===== src/rtl/cu_pkg.sv =====
// Shared definitions for the multicycle control unit: FSM states, opcodes,
// ALU operation codes and instruction field positions.
package cu_pkg;

    typedef enum logic [2:0] {
        ST_FETCH  = 3'd0,
        ST_DECODE = 3'd1,
        ST_EXEC   = 3'd2,
        ST_MEM_RD = 3'd3,
        ST_MEM_WR = 3'd4,
        ST_WB     = 3'd5
    } state_t;

    localparam logic [2:0] OPC_ADD  = 3'b000;
    localparam logic [2:0] OPC_AND  = 3'b001;
    localparam logic [2:0] OPC_NAND = 3'b010;
    localparam logic [2:0] OPC_NOR  = 3'b011;
    localparam logic [2:0] OPC_LD   = 3'b100;
    localparam logic [2:0] OPC_ST   = 3'b101;
    localparam logic [2:0] OPC_CMP  = 3'b110;
    localparam logic [2:0] OPC_JUMP = 3'b111;

    localparam logic [1:0] ALU_ADD  = 2'b00;
    localparam logic [1:0] ALU_AND  = 2'b01;
    localparam logic [1:0] ALU_NAND = 2'b10;
    localparam logic [1:0] ALU_NOR  = 2'b11;

    function automatic int f_rd_msb(input int instr_w, input int opc_w);
        return instr_w - opc_w - 1;
    endfunction

    function automatic int f_rs1_msb(input int instr_w, input int opc_w, input int reg_w);
        return instr_w - opc_w - reg_w - 1;
    endfunction

    // The jump condition mask sits one bit below the top of the rd field.
    function automatic int f_cond_msb(input int instr_w, input int opc_w);
        return instr_w - opc_w - 2;
    endfunction

endpackage


===== src/rtl/cu_decoder.sv =====
// Combinational instruction decoder: IR -> op-class flags and field slices.
module cu_decoder
    import cu_pkg::*;
#(
    parameter int INSTR_W = 18,
    parameter int OPC_W   = 3,
    parameter int REG_W   = 4,
    parameter int IMM_W   = 6,
    parameter int ADDR_W  = 11,
    parameter int COND_W  = 3
) (
    input  logic [INSTR_W-1:0] i_ir,
    output logic               o_is_alu,
    output logic               o_is_cmp,
    output logic               o_is_jump,
    output logic               o_is_ld,
    output logic               o_is_st,
    output logic               o_use_imm,
    output logic [1:0]         o_alu_op,
    output logic [REG_W-1:0]   o_rd,
    output logic [REG_W-1:0]   o_rs1,
    output logic [REG_W-1:0]   o_rs2,
    output logic [IMM_W-1:0]   o_imm,
    output logic [ADDR_W-1:0]  o_addr,
    output logic [COND_W-1:0]  o_cond
);
    localparam int RD_MSB   = f_rd_msb(INSTR_W, OPC_W);
    localparam int RS1_MSB  = f_rs1_msb(INSTR_W, OPC_W, REG_W);
    localparam int COND_MSB = f_cond_msb(INSTR_W, OPC_W);

    logic [OPC_W-1:0] w_opc;

    assign w_opc     = i_ir[INSTR_W-1 -: OPC_W];
    assign o_rd      = i_ir[RD_MSB -: REG_W];
    assign o_rs1     = i_ir[RS1_MSB -: REG_W];
    assign o_rs2     = i_ir[REG_W-1:0];
    assign o_imm     = i_ir[IMM_W-1:0];
    assign o_addr    = i_ir[ADDR_W-1:0];
    assign o_cond    = i_ir[COND_MSB -: COND_W];
    assign o_alu_op  = w_opc[1:0];

    // Opcodes 000..011 are the four ALU operations.
    assign o_is_alu  = (w_opc[OPC_W-1] == 1'b0);
    assign o_is_ld   = (w_opc == OPC_W'(OPC_LD));
    assign o_is_st   = (w_opc == OPC_W'(OPC_ST));
    assign o_is_cmp  = (w_opc == OPC_W'(OPC_CMP));
    assign o_is_jump = (w_opc == OPC_W'(OPC_JUMP));
    // Only ADD and AND honour the immediate-mode bit.
    assign o_use_imm = o_is_alu && !w_opc[1] && i_ir[IMM_W];

endmodule


===== src/rtl/multicycle_control_unit.sv =====
// Multicycle control FSM for the 18-bit register CPU; all controls registered.
// Optional macro CU_MEM_HANDSHAKE_EN: MEM_RD/MEM_WR wait for i_mem_ready.
module multicycle_control_unit
    import cu_pkg::*;
#(
    parameter int INSTR_W = 18,
    parameter int OPC_W   = 3,
    parameter int REG_W   = 4,
    parameter int IMM_W   = 6,
    parameter int ADDR_W  = 11,
    parameter int COND_W  = 3
) (
    input  logic               i_clock,
    input  logic               i_clear,
    input  logic [INSTR_W-1:0] i_instr,
    input  logic               i_instr_ready,
    input  logic               i_mem_ready,
    input  logic [COND_W-1:0]  i_flags,
    output logic               o_instr_req,
    output logic               o_pc_write,
    output logic               o_pc_sel_jump,
    output logic               o_rf_we,
    output logic               o_rf_re1,
    output logic               o_rf_re2,
    output logic [REG_W-1:0]   o_rd_addr,
    output logic [REG_W-1:0]   o_rs1_addr,
    output logic [REG_W-1:0]   o_rs2_addr,
    output logic [1:0]         o_alu_op,
    output logic               o_alu_src_imm,
    output logic [IMM_W-1:0]   o_imm,
    output logic               o_cmp_en,
    output logic [ADDR_W-1:0]  o_mem_addr,
    output logic               o_mem_re,
    output logic               o_mem_we,
    output logic               o_wb_sel_mem,
    output logic               o_busy
);
    typedef struct packed {
        logic              instr_req;
        logic              pc_write;
        logic              pc_sel_jump;
        logic              rf_we;
        logic              rf_re1;
        logic              rf_re2;
        logic [REG_W-1:0]  rd_addr;
        logic [REG_W-1:0]  rs1_addr;
        logic [REG_W-1:0]  rs2_addr;
        logic [1:0]        alu_op;
        logic              alu_src_imm;
        logic [IMM_W-1:0]  imm;
        logic              cmp_en;
        logic [ADDR_W-1:0] mem_addr;
        logic              mem_re;
        logic              mem_we;
        logic              wb_sel_mem;
        logic              busy;
    } ctl_t;

    state_t              r_state, w_next;
    ctl_t                r_ctl, w_ctl;
    logic [INSTR_W-1:0]  r_ir, w_ir_next;
    logic                w_fetch_acc, w_mem_done;
    logic                w_is_alu, w_is_cmp, w_is_jump, w_is_ld, w_is_st, w_use_imm;
    logic [1:0]          w_alu_op;
    logic [REG_W-1:0]    w_rd, w_rs1, w_rs2;
    logic [IMM_W-1:0]    w_imm;
    logic [ADDR_W-1:0]   w_addr;
    logic [COND_W-1:0]   w_cond;

    assign w_fetch_acc = (r_state == ST_FETCH) && r_ctl.instr_req && i_instr_ready;
    // Decode the word being latched so DECODE controls are ready on entry.
    assign w_ir_next   = w_fetch_acc ? i_instr : r_ir;

`ifdef CU_MEM_HANDSHAKE_EN
    assign w_mem_done = i_mem_ready;
`else
    // Fixed-latency SRAM: every access completes in one cycle.
    assign w_mem_done = 1'b1 | i_mem_ready;
`endif

    cu_decoder #(
        .INSTR_W(INSTR_W), .OPC_W(OPC_W), .REG_W(REG_W),
        .IMM_W(IMM_W), .ADDR_W(ADDR_W), .COND_W(COND_W)
    ) u_dec (
        .i_ir      (w_ir_next),
        .o_is_alu  (w_is_alu),
        .o_is_cmp  (w_is_cmp),
        .o_is_jump (w_is_jump),
        .o_is_ld   (w_is_ld),
        .o_is_st   (w_is_st),
        .o_use_imm (w_use_imm),
        .o_alu_op  (w_alu_op),
        .o_rd      (w_rd),
        .o_rs1     (w_rs1),
        .o_rs2     (w_rs2),
        .o_imm     (w_imm),
        .o_addr    (w_addr),
        .o_cond    (w_cond)
    );

    always_ff @(posedge i_clock or posedge i_clear) begin
        if (i_clear) begin
            r_state <= ST_FETCH;
            r_ir    <= '0;
            r_ctl   <= '0;
        end else begin
            r_state <= w_next;
            r_ir    <= w_ir_next;
            r_ctl   <= w_ctl;
        end
    end

    always_comb begin
        w_next = r_state;
        case (r_state)
            ST_FETCH:  if (w_fetch_acc) w_next = ST_DECODE;
            ST_DECODE: begin
                if (w_is_ld)      w_next = ST_MEM_RD;
                else if (w_is_st) w_next = ST_MEM_WR;
                else              w_next = ST_EXEC;
            end
            ST_EXEC:   w_next = w_is_alu ? ST_WB : ST_FETCH;
            ST_MEM_RD: if (w_mem_done) w_next = ST_WB;
            ST_MEM_WR: if (w_mem_done) w_next = ST_FETCH;
            ST_WB:     w_next = ST_FETCH;
            default:   w_next = ST_FETCH;
        endcase
    end

    // Controls are computed for the state being entered and registered.
    always_comb begin
        w_ctl      = '0;
        w_ctl.busy = 1'b1;
        case (w_next)
            ST_FETCH: begin
                w_ctl.instr_req = 1'b1;
`ifdef CU_MEM_HANDSHAKE_EN
                // Store completion is only known on mem_ready, so PC+1 lands here.
                if (r_state == ST_MEM_WR) w_ctl.pc_write = 1'b1;
`endif
            end
            ST_DECODE: begin
                w_ctl.rd_addr  = w_rd;
                w_ctl.rs1_addr = w_rs1;
                w_ctl.rs2_addr = w_rs2;
            end
            ST_EXEC: begin
                if (w_is_alu) begin
                    w_ctl.alu_op   = w_alu_op;
                    w_ctl.rf_re1   = 1'b1;
                    w_ctl.rs1_addr = w_rs1;
                    if (w_use_imm) begin
                        w_ctl.alu_src_imm = 1'b1;
                        w_ctl.imm         = w_imm;
                    end else begin
                        w_ctl.rf_re2   = 1'b1;
                        w_ctl.rs2_addr = w_rs2;
                    end
                end else if (w_is_cmp) begin
                    w_ctl.rf_re1   = 1'b1;
                    w_ctl.rf_re2   = 1'b1;
                    w_ctl.rs1_addr = w_rd;
                    w_ctl.rs2_addr = w_rs1;
                    w_ctl.cmp_en   = 1'b1;
                    w_ctl.pc_write = 1'b1;
                end else if (w_is_jump) begin
                    w_ctl.pc_write    = 1'b1;
                    w_ctl.mem_addr    = w_addr;
                    w_ctl.pc_sel_jump = (w_cond == '0) || (|(w_cond & i_flags));
                end
            end
            ST_MEM_RD: begin
                w_ctl.mem_re   = 1'b1;
                w_ctl.mem_addr = w_addr;
            end
            ST_MEM_WR: begin
                w_ctl.mem_we   = 1'b1;
                w_ctl.mem_addr = w_addr;
                w_ctl.rf_re1   = 1'b1;
                w_ctl.rs1_addr = w_rd;
`ifndef CU_MEM_HANDSHAKE_EN
                w_ctl.pc_write = 1'b1;
`endif
            end
            ST_WB: begin
                w_ctl.rf_we      = 1'b1;
                w_ctl.rd_addr    = w_rd;
                w_ctl.pc_write   = 1'b1;
                w_ctl.wb_sel_mem = (r_state == ST_MEM_RD);
            end
            default: w_ctl = '0;
        endcase
    end

    assign o_instr_req   = r_ctl.instr_req;
    assign o_pc_write    = r_ctl.pc_write;
    assign o_pc_sel_jump = r_ctl.pc_sel_jump;
    assign o_rf_we       = r_ctl.rf_we;
    assign o_rf_re1      = r_ctl.rf_re1;
    assign o_rf_re2      = r_ctl.rf_re2;
    assign o_rd_addr     = r_ctl.rd_addr;
    assign o_rs1_addr    = r_ctl.rs1_addr;
    assign o_rs2_addr    = r_ctl.rs2_addr;
    assign o_alu_op      = r_ctl.alu_op;
    assign o_alu_src_imm = r_ctl.alu_src_imm;
    assign o_imm         = r_ctl.imm;
    assign o_cmp_en      = r_ctl.cmp_en;
    assign o_mem_addr    = r_ctl.mem_addr;
    assign o_mem_re      = r_ctl.mem_re;
    assign o_mem_we      = r_ctl.mem_we;
    assign o_wb_sel_mem  = r_ctl.wb_sel_mem;
    assign o_busy        = r_ctl.busy;

endmodule


===== config.mk =====
export PLATFORM = asap7
export DESIGN_NAME = multicycle_control_unit
export DESIGN_NICKNAME = d
export VERILOG_FILES = /design/src/rtl/cu_pkg.sv /design/src/rtl/cu_decoder.sv /design/src/rtl/multicycle_control_unit.sv
export SDC_FILE = /design/constraint.sdc
export NUM_CORES = 1
export LEC_CHECK = 0
export BUFFER_PORTS_ARGS = -buffer_cell BUFx2_ASAP7_75t_R
export CAP_MARGIN = 20
export CORE_MARGIN = 2
export CORE_UTILIZATION = 35
export CORNER = BC
export CTS_BUF_LIST = BUFx8_ASAP7_75t_R
export CTS_CLUSTER_DIAMETER = 20
export DETAILED_ROUTE_END_ITERATION = 8
export PLACE_DENSITY_LB_ADDON = 0.15
export SYNTH_ARGS = -nofsm -noshare
export SYNTH_HDL_FRONTEND = slang
export SYNTH_SLANG_ARGS = --single-unit

===== constraint.sdc =====
# times in ps, capacitances in fF
create_clock -name i_clock -period 210 [get_ports i_clock]
set_input_delay 21 -clock i_clock [delete_from_list [all_inputs] [get_ports i_clock]]
set_output_delay 21 -clock i_clock [all_outputs]
set_load 5 [all_outputs]

==> results.txt, run 1 <==
----------------------------------------------------
[Worst setup path]
  Data required time at the worst endpoint ... 246 ps
  Peak fanout along the critical path ... 8
  Arrival time of the worst setup path ... 236 ps
  Kind of critical path ... flop to flop
  Worst setup EP type ... flop
  Critical Path Source Type ... flop

[Final layout]
  Fraction of layout cells with a size suffix above 1 ... 37.83%
  Number of fill cells in the layout ... 625
  Sequential cell area ... 24.26 sq um
  Multi-input logic area ... 12.35 sq um
  Final cell count without fillers ... 493
  Final core utilization ... 47.21%
  Total number of nets in the final design ... 435
  Number of antenna diodes ... 0
  Layout overhead on the synthesized area ... 30.72%

[Die]
  Starting density of the core ... 36.12%
  Number of primary I/O pins ... 68
  Die width ... 14.81 microns
  Die Height ... 14.81 microns
  Row Count ... 39
  Die area ... 219.2 sq um
  Placeable Area ... 113.2 sq um

[Logic synthesis]
  Netlist area before placement ... 40.87 sq um
  Syn avg cell area ... 0.1584 sq um
  Number of synthesized register bits ... 64
  Number of warnings printed during yosys synthesis ... 1
  Synth async-reset ratio ... 100.0%
  Gate Count Post-Synth ... 258
  Most used DFF post-synth ... DFFASRHQNx1_ASAP7_75t_R
  Number of distinct library cells after synthesis ... 33
  Sequential area share after synthesis ... 59.36%

[Pwr]
  Static Leak ... 23.38 nW
  Power share of the combinational group ... 48.8%
  Share of total power consumed by net switching ... 40.01%
  Internal cell power ... 0.001245 W
  Reg power frac ... 31.3%
  Power density of the placed cells ... 38840 nW/um^2
  Switching power of the nets ... 0.0008300 W
  Worst vdd ir ... 9684 uV
  Fraction of power consumed by the clock network ... 19.9%
  Total power of the final layout ... 0.002075 W

[Place]
  Count of port buffers added during placement ... 66
  Count of placed standard cells including taps ... 467
  RePlAce Congestion ... 0.5354
  Estimated wirelength of the detail-placed design ... 671 microns

[Detailed routing]
  Antenna-violating nets left ... 0
  Routed wirelength normalized by instance count ... 1.775 microns
  Post-Route WL ... 875 microns
  Remaining routing DRC violations ... 0
  Iter 0 DRT Violations ... 50
  1st-pass router iterations ... 4
  Number of vias per cell ... 5.588
  Total vias in the final route ... 2755

[STA]
  Crit path time final ... 200.1 ps
  Worst-Margin Slew ... 85.62 ps
  Tcrit/Tclk final ... 95.28%
  Slew headroom ... 73.24%
  Count of final setup violators ... 0
  Final worst hold slack ... 1.623 ps
  Number of failing hold endpoints at the final stage ... 0
  RSZ-0062 raised after global routing ... false
  Final total negative setup slack ... 0 ps
  Post-Route Skew ... 2.311 ps
  Maximum frequency from static timing analysis ... 4.998 GHz
  Number of pins with negative max-slew slack in the final report ... 0

[GRT]
  Grt M3 use ... 9.590%
  Total global routing track utilization ... 5.050%
  Global routing M4 resource utilization ... 3.125%
  M2 track demand over resource in global routing ... 10.43%
  Vias in the first global route ... 2635
  Largest net degree at the start of global routing ... 65
  Global-route wire length before repair ... 1.377 mm
  Grt peak-use layer ... M2
  Congestion Overflow GR ... 0

[Clock network]
  CTS tree ... built
  Number of setup buffers added after CTS ... 0
  Clock sink count ... 64
  Worst skew pair latency ... 40 ps
  Clock-pin slew of the registers on the worst-case setup and hold paths ... 11 ps
  Root buffer cell ... BUFx8_ASAP7_75t_R
  Clock buffers created by TritonCTS ... 9
  CTS max path bufs ... 2
  Clock H-tree levels ... 3

[Min path]
  Path category of the worst min-delay check ... input port to flop

[Run status]
  Status ... finished, final reports clean

[Flow run]
  Number of maximum-capacitance violations ... 0

----------------------------------------------------
==> path summary, 6_finish.rpt <==
check	endpoint	start	slack (ps)	depth (start not counted)
worst max register to register	o_rs1_addr[1]	r_state[1]	10	7
worst min register to register	o_wb_sel_mem	r_state[0]	48	2
worst max-delay path	o_rs1_addr[1]	r_state[1]	10	7
min in group asynchronous	o_mem_addr[4]	i_clear	3	3
worst min-delay path	r_ir[7]	i_instr[7]	2	2
max in group asynchronous	o_rd_addr[0]	i_clear	182	3
==> critical path: stages (launching register included) <==
cell	delay [ps]
DFFASRHQNx1_ASAP7_75t_R	45
AND4x2_ASAP7_75t_R	37
BUFx3_ASAP7_75t_R	25
AOI21x1_ASAP7_75t_R	10
AOI21x1_ASAP7_75t_R	28
INVx2_ASAP7_75t_R	16
OA21x2_ASAP7_75t_R	19
AO21x1_ASAP7_75t_R	15
==> kinds of logic (layout without fill, tap and decap cells) <==
kind of cell,Yosys count,count (layout),synth area share (%)
flip-flops,64,64,59.36
buffers and inverters,70,163,10.31
AND/OR/NAND/NOR,53,53,11.88
other,1,65,0.1070
AO/OA/AOI/OAI,70,70,18.34
==> Yosys cell counts (2+ instances only) <==
library cell / number / area (sq um)
BUFx6f_ASAP7_75t_R: 2 / 0.2916
OA211x2_ASAP7_75t_R: 2 / 0.2333
OR2x2_ASAP7_75t_R: 3 / 0.2624
NAND2x1_ASAP7_75t_R: 2 / 0.1750
AO22x1_ASAP7_75t_R: 4 / 0.5249
NOR2x1_ASAP7_75t_R: 4 / 0.3499
AO21x2_ASAP7_75t_R: 7 / 0.7144
DFFASRHQNx1_ASAP7_75t_R: 64 / 24.26
BUFx3_ASAP7_75t_R: 2 / 0.1750
BUFx2_ASAP7_75t_R: 7 / 0.5103
AND3x1_ASAP7_75t_R: 7 / 0.6124
OA21x2_ASAP7_75t_R: 5 / 0.5103
AND4x1_ASAP7_75t_R: 2 / 0.2041
OAI21x1_ASAP7_75t_R: 2 / 0.2333
AO32x1_ASAP7_75t_R: 8 / 0.9331
INVx1_ASAP7_75t_R: 54 / 2.362
AND2x2_ASAP7_75t_R: 29 / 2.537
OR3x1_ASAP7_75t_R: 2 / 0.1750
AOI21x1_ASAP7_75t_R: 15 / 1.750
AO21x1_ASAP7_75t_R: 24 / 2.100
==> per-stage QoR <==
stage / worst slack [ps] / area [sq um]
final: 9.903 / 53.42
after global routing: 0.4987 / 53.42
after global placement: 11.17 / 50.49
after CTS: 8.508 / 53.28
after floorplan: 13.80 / 43.67
after detailed placement: 11.14 / 50.49
==> power by group through the flow <==
stage / logic, W / clock network [W] / registers [W]
2_1_floorplan: 0.000872 / 0 / 0.000646
3_3_place_gp: 0.00101 / 0 / 0.000657
3_5_place_dp: 0.00102 / 0 / 0.000659
4_1_cts: 0.00102 / 0.000416 / 0.000651
5_1_grt: 0.00107 / 0.000435 / 0.000658
6_report: 0.00101 / 0.000412 / 0.000649
==> sequential cells by signal, indices dropped and copies added (netlist names), 2 cells and up <==
signal	count
o_rs2_addr	4
o_rd_addr	4
r_state	3
r_ir	18
o_imm	6
o_rs1_addr	4
o_mem_addr	11
o_alu_op	2
==> cell type report <==
class	count	share of cell area (%)
flip-flops and latches	64	45.41
clock inverters	5	0.5186
multi-input cells	123	23.12
clock buffers	11	3.603
tie cells	65	5.322
inverters	55	4.558
repair buffers	92	13.21
well taps	78	4.258
==> layout by cell type, fill, tap and decap left out, types with 3 or more instances in the layout <==
cell type,netlist,final
AND3x1_ASAP7_75t_R,7,7
AO22x1_ASAP7_75t_R,4,4
BUFx8_ASAP7_75t_R,0,11
AO21x2_ASAP7_75t_R,7,7
DFFASRHQNx1_ASAP7_75t_R,64,64
AOI21x1_ASAP7_75t_R,15,15
OA21x2_ASAP7_75t_R,5,5
AO21x1_ASAP7_75t_R,24,24
TIEHIx1_ASAP7_75t_R,1,65
INVx1_ASAP7_75t_R,54,55
AO32x1_ASAP7_75t_R,8,8
BUFx2_ASAP7_75t_R,7,76
OR2x2_ASAP7_75t_R,3,3
NOR2x1_ASAP7_75t_R,4,4
INVx2_ASAP7_75t_R,1,4
BUFx3_ASAP7_75t_R,2,14
AND2x2_ASAP7_75t_R,29,29
==> repair_timing <==
action                                  4_1_cts  5_1_grt
resized for setup                             0        0
endpoints found under the setup margin        0        1
hold buffers                                  8        2
endpoints found under the hold margin         9        2
==> per-layer routing <==
layer  vias up  wire, microns
M7           -              0
M6           0              0
M5           0             36
M4          34             88
M3         133            414
M2        1526            336
M1        1062              -
Power figures use the tool's default switching activity.
==> inputs of run 2 (changes only) <==
HOLD_SLACK_MARGIN = 3.0   (was unset)
SYNTH_HIERARCHICAL = 1   (was unset)
SYNTH_MINIMUM_KEEP_SIZE = 0   (was unset)
==> results.txt, run 2 <==
----------------------------------------------------
[Run status]
  Status ... finished, violations left
  Failing checks ... negative setup slack

[Clock network]
  CTS max path bufs ... 2
  Clock sink count ... 64
  Root buffer cell ... BUFx8_ASAP7_75t_R
  Clock H-tree levels ... 3
  Clock-pin slew of the registers on the worst-case setup and hold paths ... 11 ps
  Worst skew pair latency ... 40 ps
  Clock buffers created by TritonCTS ... 9
  CTS tree ... built

[Pwr]
  Power share of the combinational group ... 55.5%
  Reg power frac ... 26.7%
  Share of total power consumed by net switching ... 38.93%
  Total power of the final layout ... 0.002406 W
  Power density of the placed cells ... 41270 nW/um^2
  Fraction of power consumed by the clock network ... 17.8%
  Static Leak ... 28.78 nW
  Internal cell power ... 0.001469 W
  Switching power of the nets ... 0.0009366 W
  Worst vdd ir ... 14580 uV

[GRT]
  M2 track demand over resource in global routing ... 10.40%
  Total global routing track utilization ... 5.138%
  Grt peak-use layer ... M3
  Global-route wire length before repair ... 1.479 mm
  Grt M3 use ... 10.44%
  Congestion Overflow GR ... 0
  Largest net degree at the start of global routing ... 39
  Vias in the first global route ... 2858
  Global routing M4 resource utilization ... 2.300%

[STA]
  Worst-Margin Slew ... 92.53 ps
  Crit path time final ... 249.5 ps
  Slew headroom ... 71.08%
  Maximum frequency from static timing analysis ... 4.008 GHz
  Number of pins with negative max-slew slack in the final report ... 0
  Number of failing hold endpoints at the final stage ... 0
  Post-Route Skew ... 2.129 ps
  Tcrit/Tclk final ... 118.8%
  Final worst setup slack ... -39.53 ps
  RSZ-0062 raised after global routing ... true
  Count of final setup violators ... 42

[Worst setup path]
  Startpoint of the most critical register-to-register path ... r_state[0]
  Arrival time of the worst setup path ... 275 ps
  Crit. Startpoint ... r_state[0]
  Library cell contributing the largest single delay on the critical path ... DFFASRHQNx1_ASAP7_75t_R
  Peak fanout along the critical path ... 8
  Kind of critical path ... flop to flop
  Largest incremental delay on the critical path ... 44 ps
  Setup slack of the worst register-to-register path ... -40 ps
  Data required time at the worst endpoint ... 236 ps
  Endpoint of the lowest-slack register-to-register path ... o_mem_addr[8]
  Worst setup EP type ... flop
  Ordered list of cells on the worst path ... AND5x2 > NOR2x1 > AO21x2 > AND3x4 > NOR2x2 > AND4x2 > BUFx6f > AND4x1 > AO21x1
  Critical Path Source Type ... flop
  Depth of the worst register-to-register path ... 9

[Detailed routing]
  Number of vias per cell ... 5.729
  Antenna-violating nets left ... 0
  Routed wirelength normalized by instance count ... 1.813 microns
  1st-pass router iterations ... 3
  Remaining routing DRC violations ... 0
  Iter 0 DRT Violations ... 103
  Total vias in the final route ... 3002
  Post-Route WL ... 950 microns

[Logic synthesis]
  Largest cells by area after synthesis ... DFFASRHQNx1_ASAP7_75t_R 56%, AO21x1_ASAP7_75t_R 6.7%, BUFx2_ASAP7_75t_R 6.2%, INVx1_ASAP7_75t_R 5.1%, NOR2x1_ASAP7_75t_R 4.0%
  Post-synthesis cell type with the largest combined area ... DFFASRHQNx1_ASAP7_75t_R
  Arithmetic-cell share of the synthesized area counting full adders, half adders and majority gates ... 0%
  Most used DFF post-synth ... DFFASRHQNx1_ASAP7_75t_R
  Parity-gate share of the synthesized area counting xor and xnor cells ... 0%
  Netlist area before placement ... 43.20 sq um
  Main combinational cell family by area after synthesis ... buffers and inverters
  Synth async-reset ratio ... 100.0%
  Sequential area share after synthesis ... 56.16%
  Cell types with the highest counts after synthesis ... 64 x DFFASRHQNx1_ASAP7_75t_R, 50 x INVx1_ASAP7_75t_R, 37 x BUFx2_ASAP7_75t_R
  Compound-gate portion of the synthesized area ... 14.31%
  Top-area cell type share of the netlist area ... 56.16%
  Gate Count Post-Synth ... 290
  Number of warnings printed during yosys synthesis ... 33
  Simple-gate share of the synthesized area ... 14.55%
  Syn avg cell area ... 0.1490 sq um
  Number of distinct library cells after synthesis ... 29
  Number of synthesized register bits ... 64
  Most numerous cell in the Yosys netlist ... DFFASRHQNx1_ASAP7_75t_R

[Min path]
  Startpoint of the tightest hold check path ... i_instr[3]
  Number of cells on the worst hold path ... 2
  Hold Path Sink ... r_ir[3]
  Path category of the worst min-delay check ... input port to flop

[Final layout]
  Layout overhead on the synthesized area ... 34.93%
  Fraction of layout cells with a size suffix above 1 ... 42.34%
  Total number of nets in the final design ... 464
  Biggest register ... r_ir
  Max reg flops ... 18
  Leading cell type in the layout, fill and taps excluded ... BUFx2_ASAP7_75t_R
  Number of antenna diodes ... 0
  Fin area ... 58.29 sq um
  Most frequent cells in the layout ... 71 x BUFx2_ASAP7_75t_R, 65 x TIEHIx1_ASAP7_75t_R, 64 x DFFASRHQNx1_ASAP7_75t_R

[Place]
  Cell area after placement ... 52.98 sq um
  Estimated wirelength of the detail-placed design ... 720.8 microns
  Count of port buffers added during placement ... 66
  RePlAce Congestion ... 0.5406

[Die]
  Die width ... 15.11 microns
  Die Height ... 15.11 microns
  Row Count ... 40
  Starting density of the core ... 36.31%
  Placeable Area ... 119.0 sq um
  Number of primary I/O pins ... 68
  Die area ... 228.3 sq um

[Flow run]
  Number of maximum-capacitance violations ... 0

----------------------------------------------------
==> run 2: cell count changes after synthesis, moves of 3 or more <==
cell,delta
AND3x1_ASAP7_75t_R,+3
AND4x1_ASAP7_75t_R,+10
BUFx6f_ASAP7_75t_R,+3
AND2x2_ASAP7_75t_R,-14
AO21x1_ASAP7_75t_R,+9
AO21x2_ASAP7_75t_R,-6
AOI21x1_ASAP7_75t_R,-15
INVx1_ASAP7_75t_R,-4
AO222x2_ASAP7_75t_R,+3
NOR2x1_ASAP7_75t_R,+16
BUFx3_ASAP7_75t_R,+3
BUFx2_ASAP7_75t_R,+30
==> run 2: through the flow <==
stage          worst slack (ps)  hold WS (ps)  utilization [%]  std cells  setup TNS [ps]
2_1_floorplan            -66.85         25.49                -        354           -2054
3_3_place_gp             -37.66         41.49            44.53        487           -1039
3_5_place_dp             -40.51         41.71            44.53        487           -1148
4_1_cts                  -40.73         3.829            48.11        516           -1320
5_1_grt                  -43.17         3.944            49.00        524           -1418
6_report                 -39.53         4.611            49.00        524           -1273
==> run 2: worst max path at each step <==
| stage | endpoint | cells past startpoint |
|---|---|---|
| after floorplan | o_pc_sel_jump | 10 |
| after global placement | o_imm[0] | 8 |
| after detailed placement | o_imm[0] | 8 |
| after CTS | o_mem_addr[8] | 10 |
| after global routing | o_mem_addr[4] | 9 |
| final | o_mem_addr[8] | 9 |
==> run 2: kinds of logic (layout without fill, tap and decap cells) <==
family,after synthesis,in the layout
other,1,65
AOI/OAI and AO/OA,59,59
and+or+nand+nor,64,64
DFF,64,64
buffers and inverters,102,192
==> run 2: final cells by class <==
type / instances / area, sq um
fill: 638 / 60.68
sequential: 64 / 24.26
multi-input combinational: 123 / 13.27
timing repair buffer: 122 / 10.75
tie: 65 / 2.843
inverter: 54 / 2.552
tap: 80 / 2.333
clock buffer: 11 / 1.925
clock inverter: 5 / 0.3645
==> run 2: worst max-delay path, delay by kind of cell, from the launching register on <==
family	cells	cell delay, ps
buffers and inverters	1	18
DFF	1	44
and+or+nand+nor	6	134
AOI/OAI and AO/OA	2	36
==> run 2: power by group through the flow <==
stage | clock (W) | combinational [W] | sequential [W]
2_1_floorplan | 0 | 0.000986 | 0.000647
4_1_cts | 0.000431 | 0.00127 | 0.000644
3_3_place_gp | 0 | 0.00117 | 0.000651
3_5_place_dp | 0 | 0.00117 | 0.000652
6_report | 0.000428 | 0.00134 | 0.000642
5_1_grt | 0.000445 | 0.00139 | 0.000649
==> run 2: routing by layer <==
layer | up-vias | routed length, microns
M2 | 1669 | 352
M5 | 0 | 39
M3 | 143 | 474
M1 | 1143 | -
M4 | 47 | 84
M6 | 0 | 0
M7 | - | 0
==> run 2: what timing repair did <==
item / CTS / global route
gates resized for setup: 17 / 11
setup buffers: 8 / 9
endpoints found under the hold margin: 30 / 0
hold buffers: 5 / 0
setup endpoints to repair: 41 / 41
pin swaps: 17 / 4
==> inputs of run 3 (changes only) <==
REMOVE_ABC_BUFFERS = 1   (was unset)
==> results.txt, run 3 (same netlist as run 2, synthesis figures left out) <==
----------------------------------------------------
[Detailed routing]
  Post-Route WL ... 902 microns
  Number of vias per cell ... 5.568
  Remaining routing DRC violations ... 0
  Iter 0 DRT Violations ... 55
  M4 layer wire length in the routed design ... 74 microns
  Routed wirelength normalized by instance count ... 1.765 microns
  M3 layer wire length in the routed design ... 435 microns
  Antenna-violating nets left ... 0
  Total vias in the final route ... 2845
  1st-pass router iterations ... 4
  M2 layer wirelength in the final routing ... 346 microns

[Final layout]
  Total number of nets in the final design ... 451
  Biggest register ... r_ir
  Most frequent cells in the layout ... 67 x BUFx2_ASAP7_75t_R, 65 x TIEHIx1_ASAP7_75t_R, 64 x DFFASRHQNx1_ASAP7_75t_R
  Max reg flops ... 18
  Number of fill cells in the layout ... 622
  Layout overhead on the synthesized area ... 29.09%
  Fin area ... 55.77 sq um
  Fraction of layout cells with a size suffix above 1 ... 38.52%
  Final core utilization ... 46.88%
  Leading cell type in the layout, fill and taps excluded ... BUFx2_ASAP7_75t_R
  Number of antenna diodes ... 0

[Die]
  Row Count ... 40
  Placeable Area ... 119.0 sq um
  Number of primary I/O pins ... 68
  Die Height ... 15.11 microns
  Die area ... 228.3 sq um
  Starting density of the core ... 36.31%
  Die width ... 15.11 microns

[Place]
  Estimated wirelength of the detail-placed design ... 689.3 microns
  RePlAce Congestion ... 0.5422
  Count of port buffers added during placement ... 66
  Cell area after placement ... 52.65 sq um
  Placement-stage worst setup slack ... -41.01 ps

[STA]
  Maximum frequency from static timing analysis ... 4.083 GHz
  Crit path time final ... 244.9 ps
  Tcrit/Tclk final ... 116.6%
  Slew headroom ... 75.51%
  Number of failing hold endpoints at the final stage ... 0
  Final total negative setup slack ... -954.4 ps
  Final worst hold slack ... 4.189 ps
  RSZ-0062 raised after global routing ... true
  Count of final setup violators ... 40
  Worst-Margin Slew ... 78.37 ps
  Final worst setup slack ... -34.92 ps
  Post-Route Skew ... 2.029 ps
  Number of pins with negative max-slew slack in the final report ... 0

[Pwr]
  Static Leak ... 26.13 nW
  Worst vdd ir ... 14670 uV
  Power density of the placed cells ... 40500 nW/um^2

[Clock network]
  Root buffer cell ... BUFx8_ASAP7_75t_R
  Clock-pin slew of the registers on the worst-case setup and hold paths ... 11 ps
  Clock H-tree levels ... 3
  Worst skew pair latency ... 40 ps
  Clock sink count ... 64
  Clock buffers created by TritonCTS ... 9
  CTS max path bufs ... 2
  CTS tree ... built

[Worst setup path]
  Startpoint of the most critical register-to-register path ... r_state[2]
  Endpoint of the lowest-slack register-to-register path ... o_mem_addr[7]
  Largest incremental delay on the critical path ... 46 ps
  Cell seen most often among critical-path stages ... AO21x1_ASAP7_75t_R
  Data required time at the worst endpoint ... 235 ps
  Ordered list of cells on the worst path ... AND5x2 > NOR2x1 > AO21x1 > AND3x2 > NOR2x2 > AND4x2 > BUFx6f > AND4x1 > AO21x1
  Peak fanout along the critical path ... 12
  Worst setup EP type ... flop
  Library cell contributing the largest single delay on the critical path ... DFFASRHQNx1_ASAP7_75t_R
  Arrival time of the worst setup path ... 270 ps
  Critical Path Source Type ... flop
  Setup slack of the worst register-to-register path ... -35 ps
  Depth of the worst register-to-register path ... 9
  Kind of critical path ... flop to flop

[Flow run]
  Number of maximum-capacitance violations ... 0

[GRT]
  Largest net degree at the start of global routing ... 34
  Vias in the first global route ... 2673
  Total global routing track utilization ... 4.930%
  Global-route wire length before repair ... 1.430 mm
  Congestion Overflow GR ... 0

[Min path]
  Path category of the worst min-delay check ... input port to asynchronous set/reset pin

[Run status]
  Status ... finished, violations left
  Failing checks ... negative setup slack

----------------------------------------------------
==> run 3: cell type report <==
| cell class | count | area (sq um) | share of cell area (%) |
|---|---|---|---|
| tie cells | 65 | 2.843 | 5.098 |
| well taps | 80 | 2.333 | 4.183 |
| flip-flops and latches | 64 | 24.26 | 43.50 |
| multi-input cells | 123 | 12.61 | 22.61 |
| repair buffers | 109 | 8.908 | 15.97 |
| inverters | 54 | 2.479 | 4.444 |
| clock inverters | 4 | 0.2333 | 0.4183 |
| clock buffers | 12 | 2.100 | 3.765 |
==> run 3: worst max-delay path, delay by kind of cell (launching register included) <==
family,cells,cell delay (ps)
AOI/OAI and AO/OA,2,32
buffers and inverters,1,18
DFF,1,46
and+or+nand+nor,6,131
==> run 3: metal layers <==
metal	track usage, %	part of all wire [%]
M7	0	0
M2	10.59	38
M5	1.913	5.0
M4	2.214	8.2
M3	9.474	48
M6	0	0
==> run 3: worst max path at each step <==
stage	from	endpoint	slack, ps	cells after the start
6_report	r_state[2]	o_mem_addr[7]	-35	9
3_3_place_gp	o_instr_req	o_mem_addr[3]	-39	10
4_1_cts	r_state[2]	o_mem_addr[3]	-35	9
3_5_place_dp	o_instr_req	o_imm[1]	-41	9
5_1_grt	r_state[2]	o_mem_addr[7]	-43	9
2_1_floorplan	r_state[2]	o_imm[0]	-129	8
==> run 3: stage by stage <==
step / instances / total power [W]
detailed placement: 489 / 0.001809
global route: 511 / 0.002347
global placement: 489 / 0.001803
finish: 511 / 0.002259
CTS: 511 / 0.002277
floorplan: 306 / 0.001391
==> run 3: report_power, final <==
group          total, W  switching [W]  leakage, nW  internal [W]
registers      0.000641      0.0000577         6.79      0.000583
logic           0.00119       0.000648         17.4      0.000539
clock network  0.000431       0.000168         1.96      0.000263
total           0.00226       0.000873         26.1       0.00139
==> run 3: repair_timing <==
item | CTS | global route
gates resized for setup | 12 | 1
pin swaps | 4 | 0
endpoints found under the hold margin | 1 | 0
hold buffers | 1 | 0
setup buffers | 5 | 0
setup endpoints to repair | 43 | 43
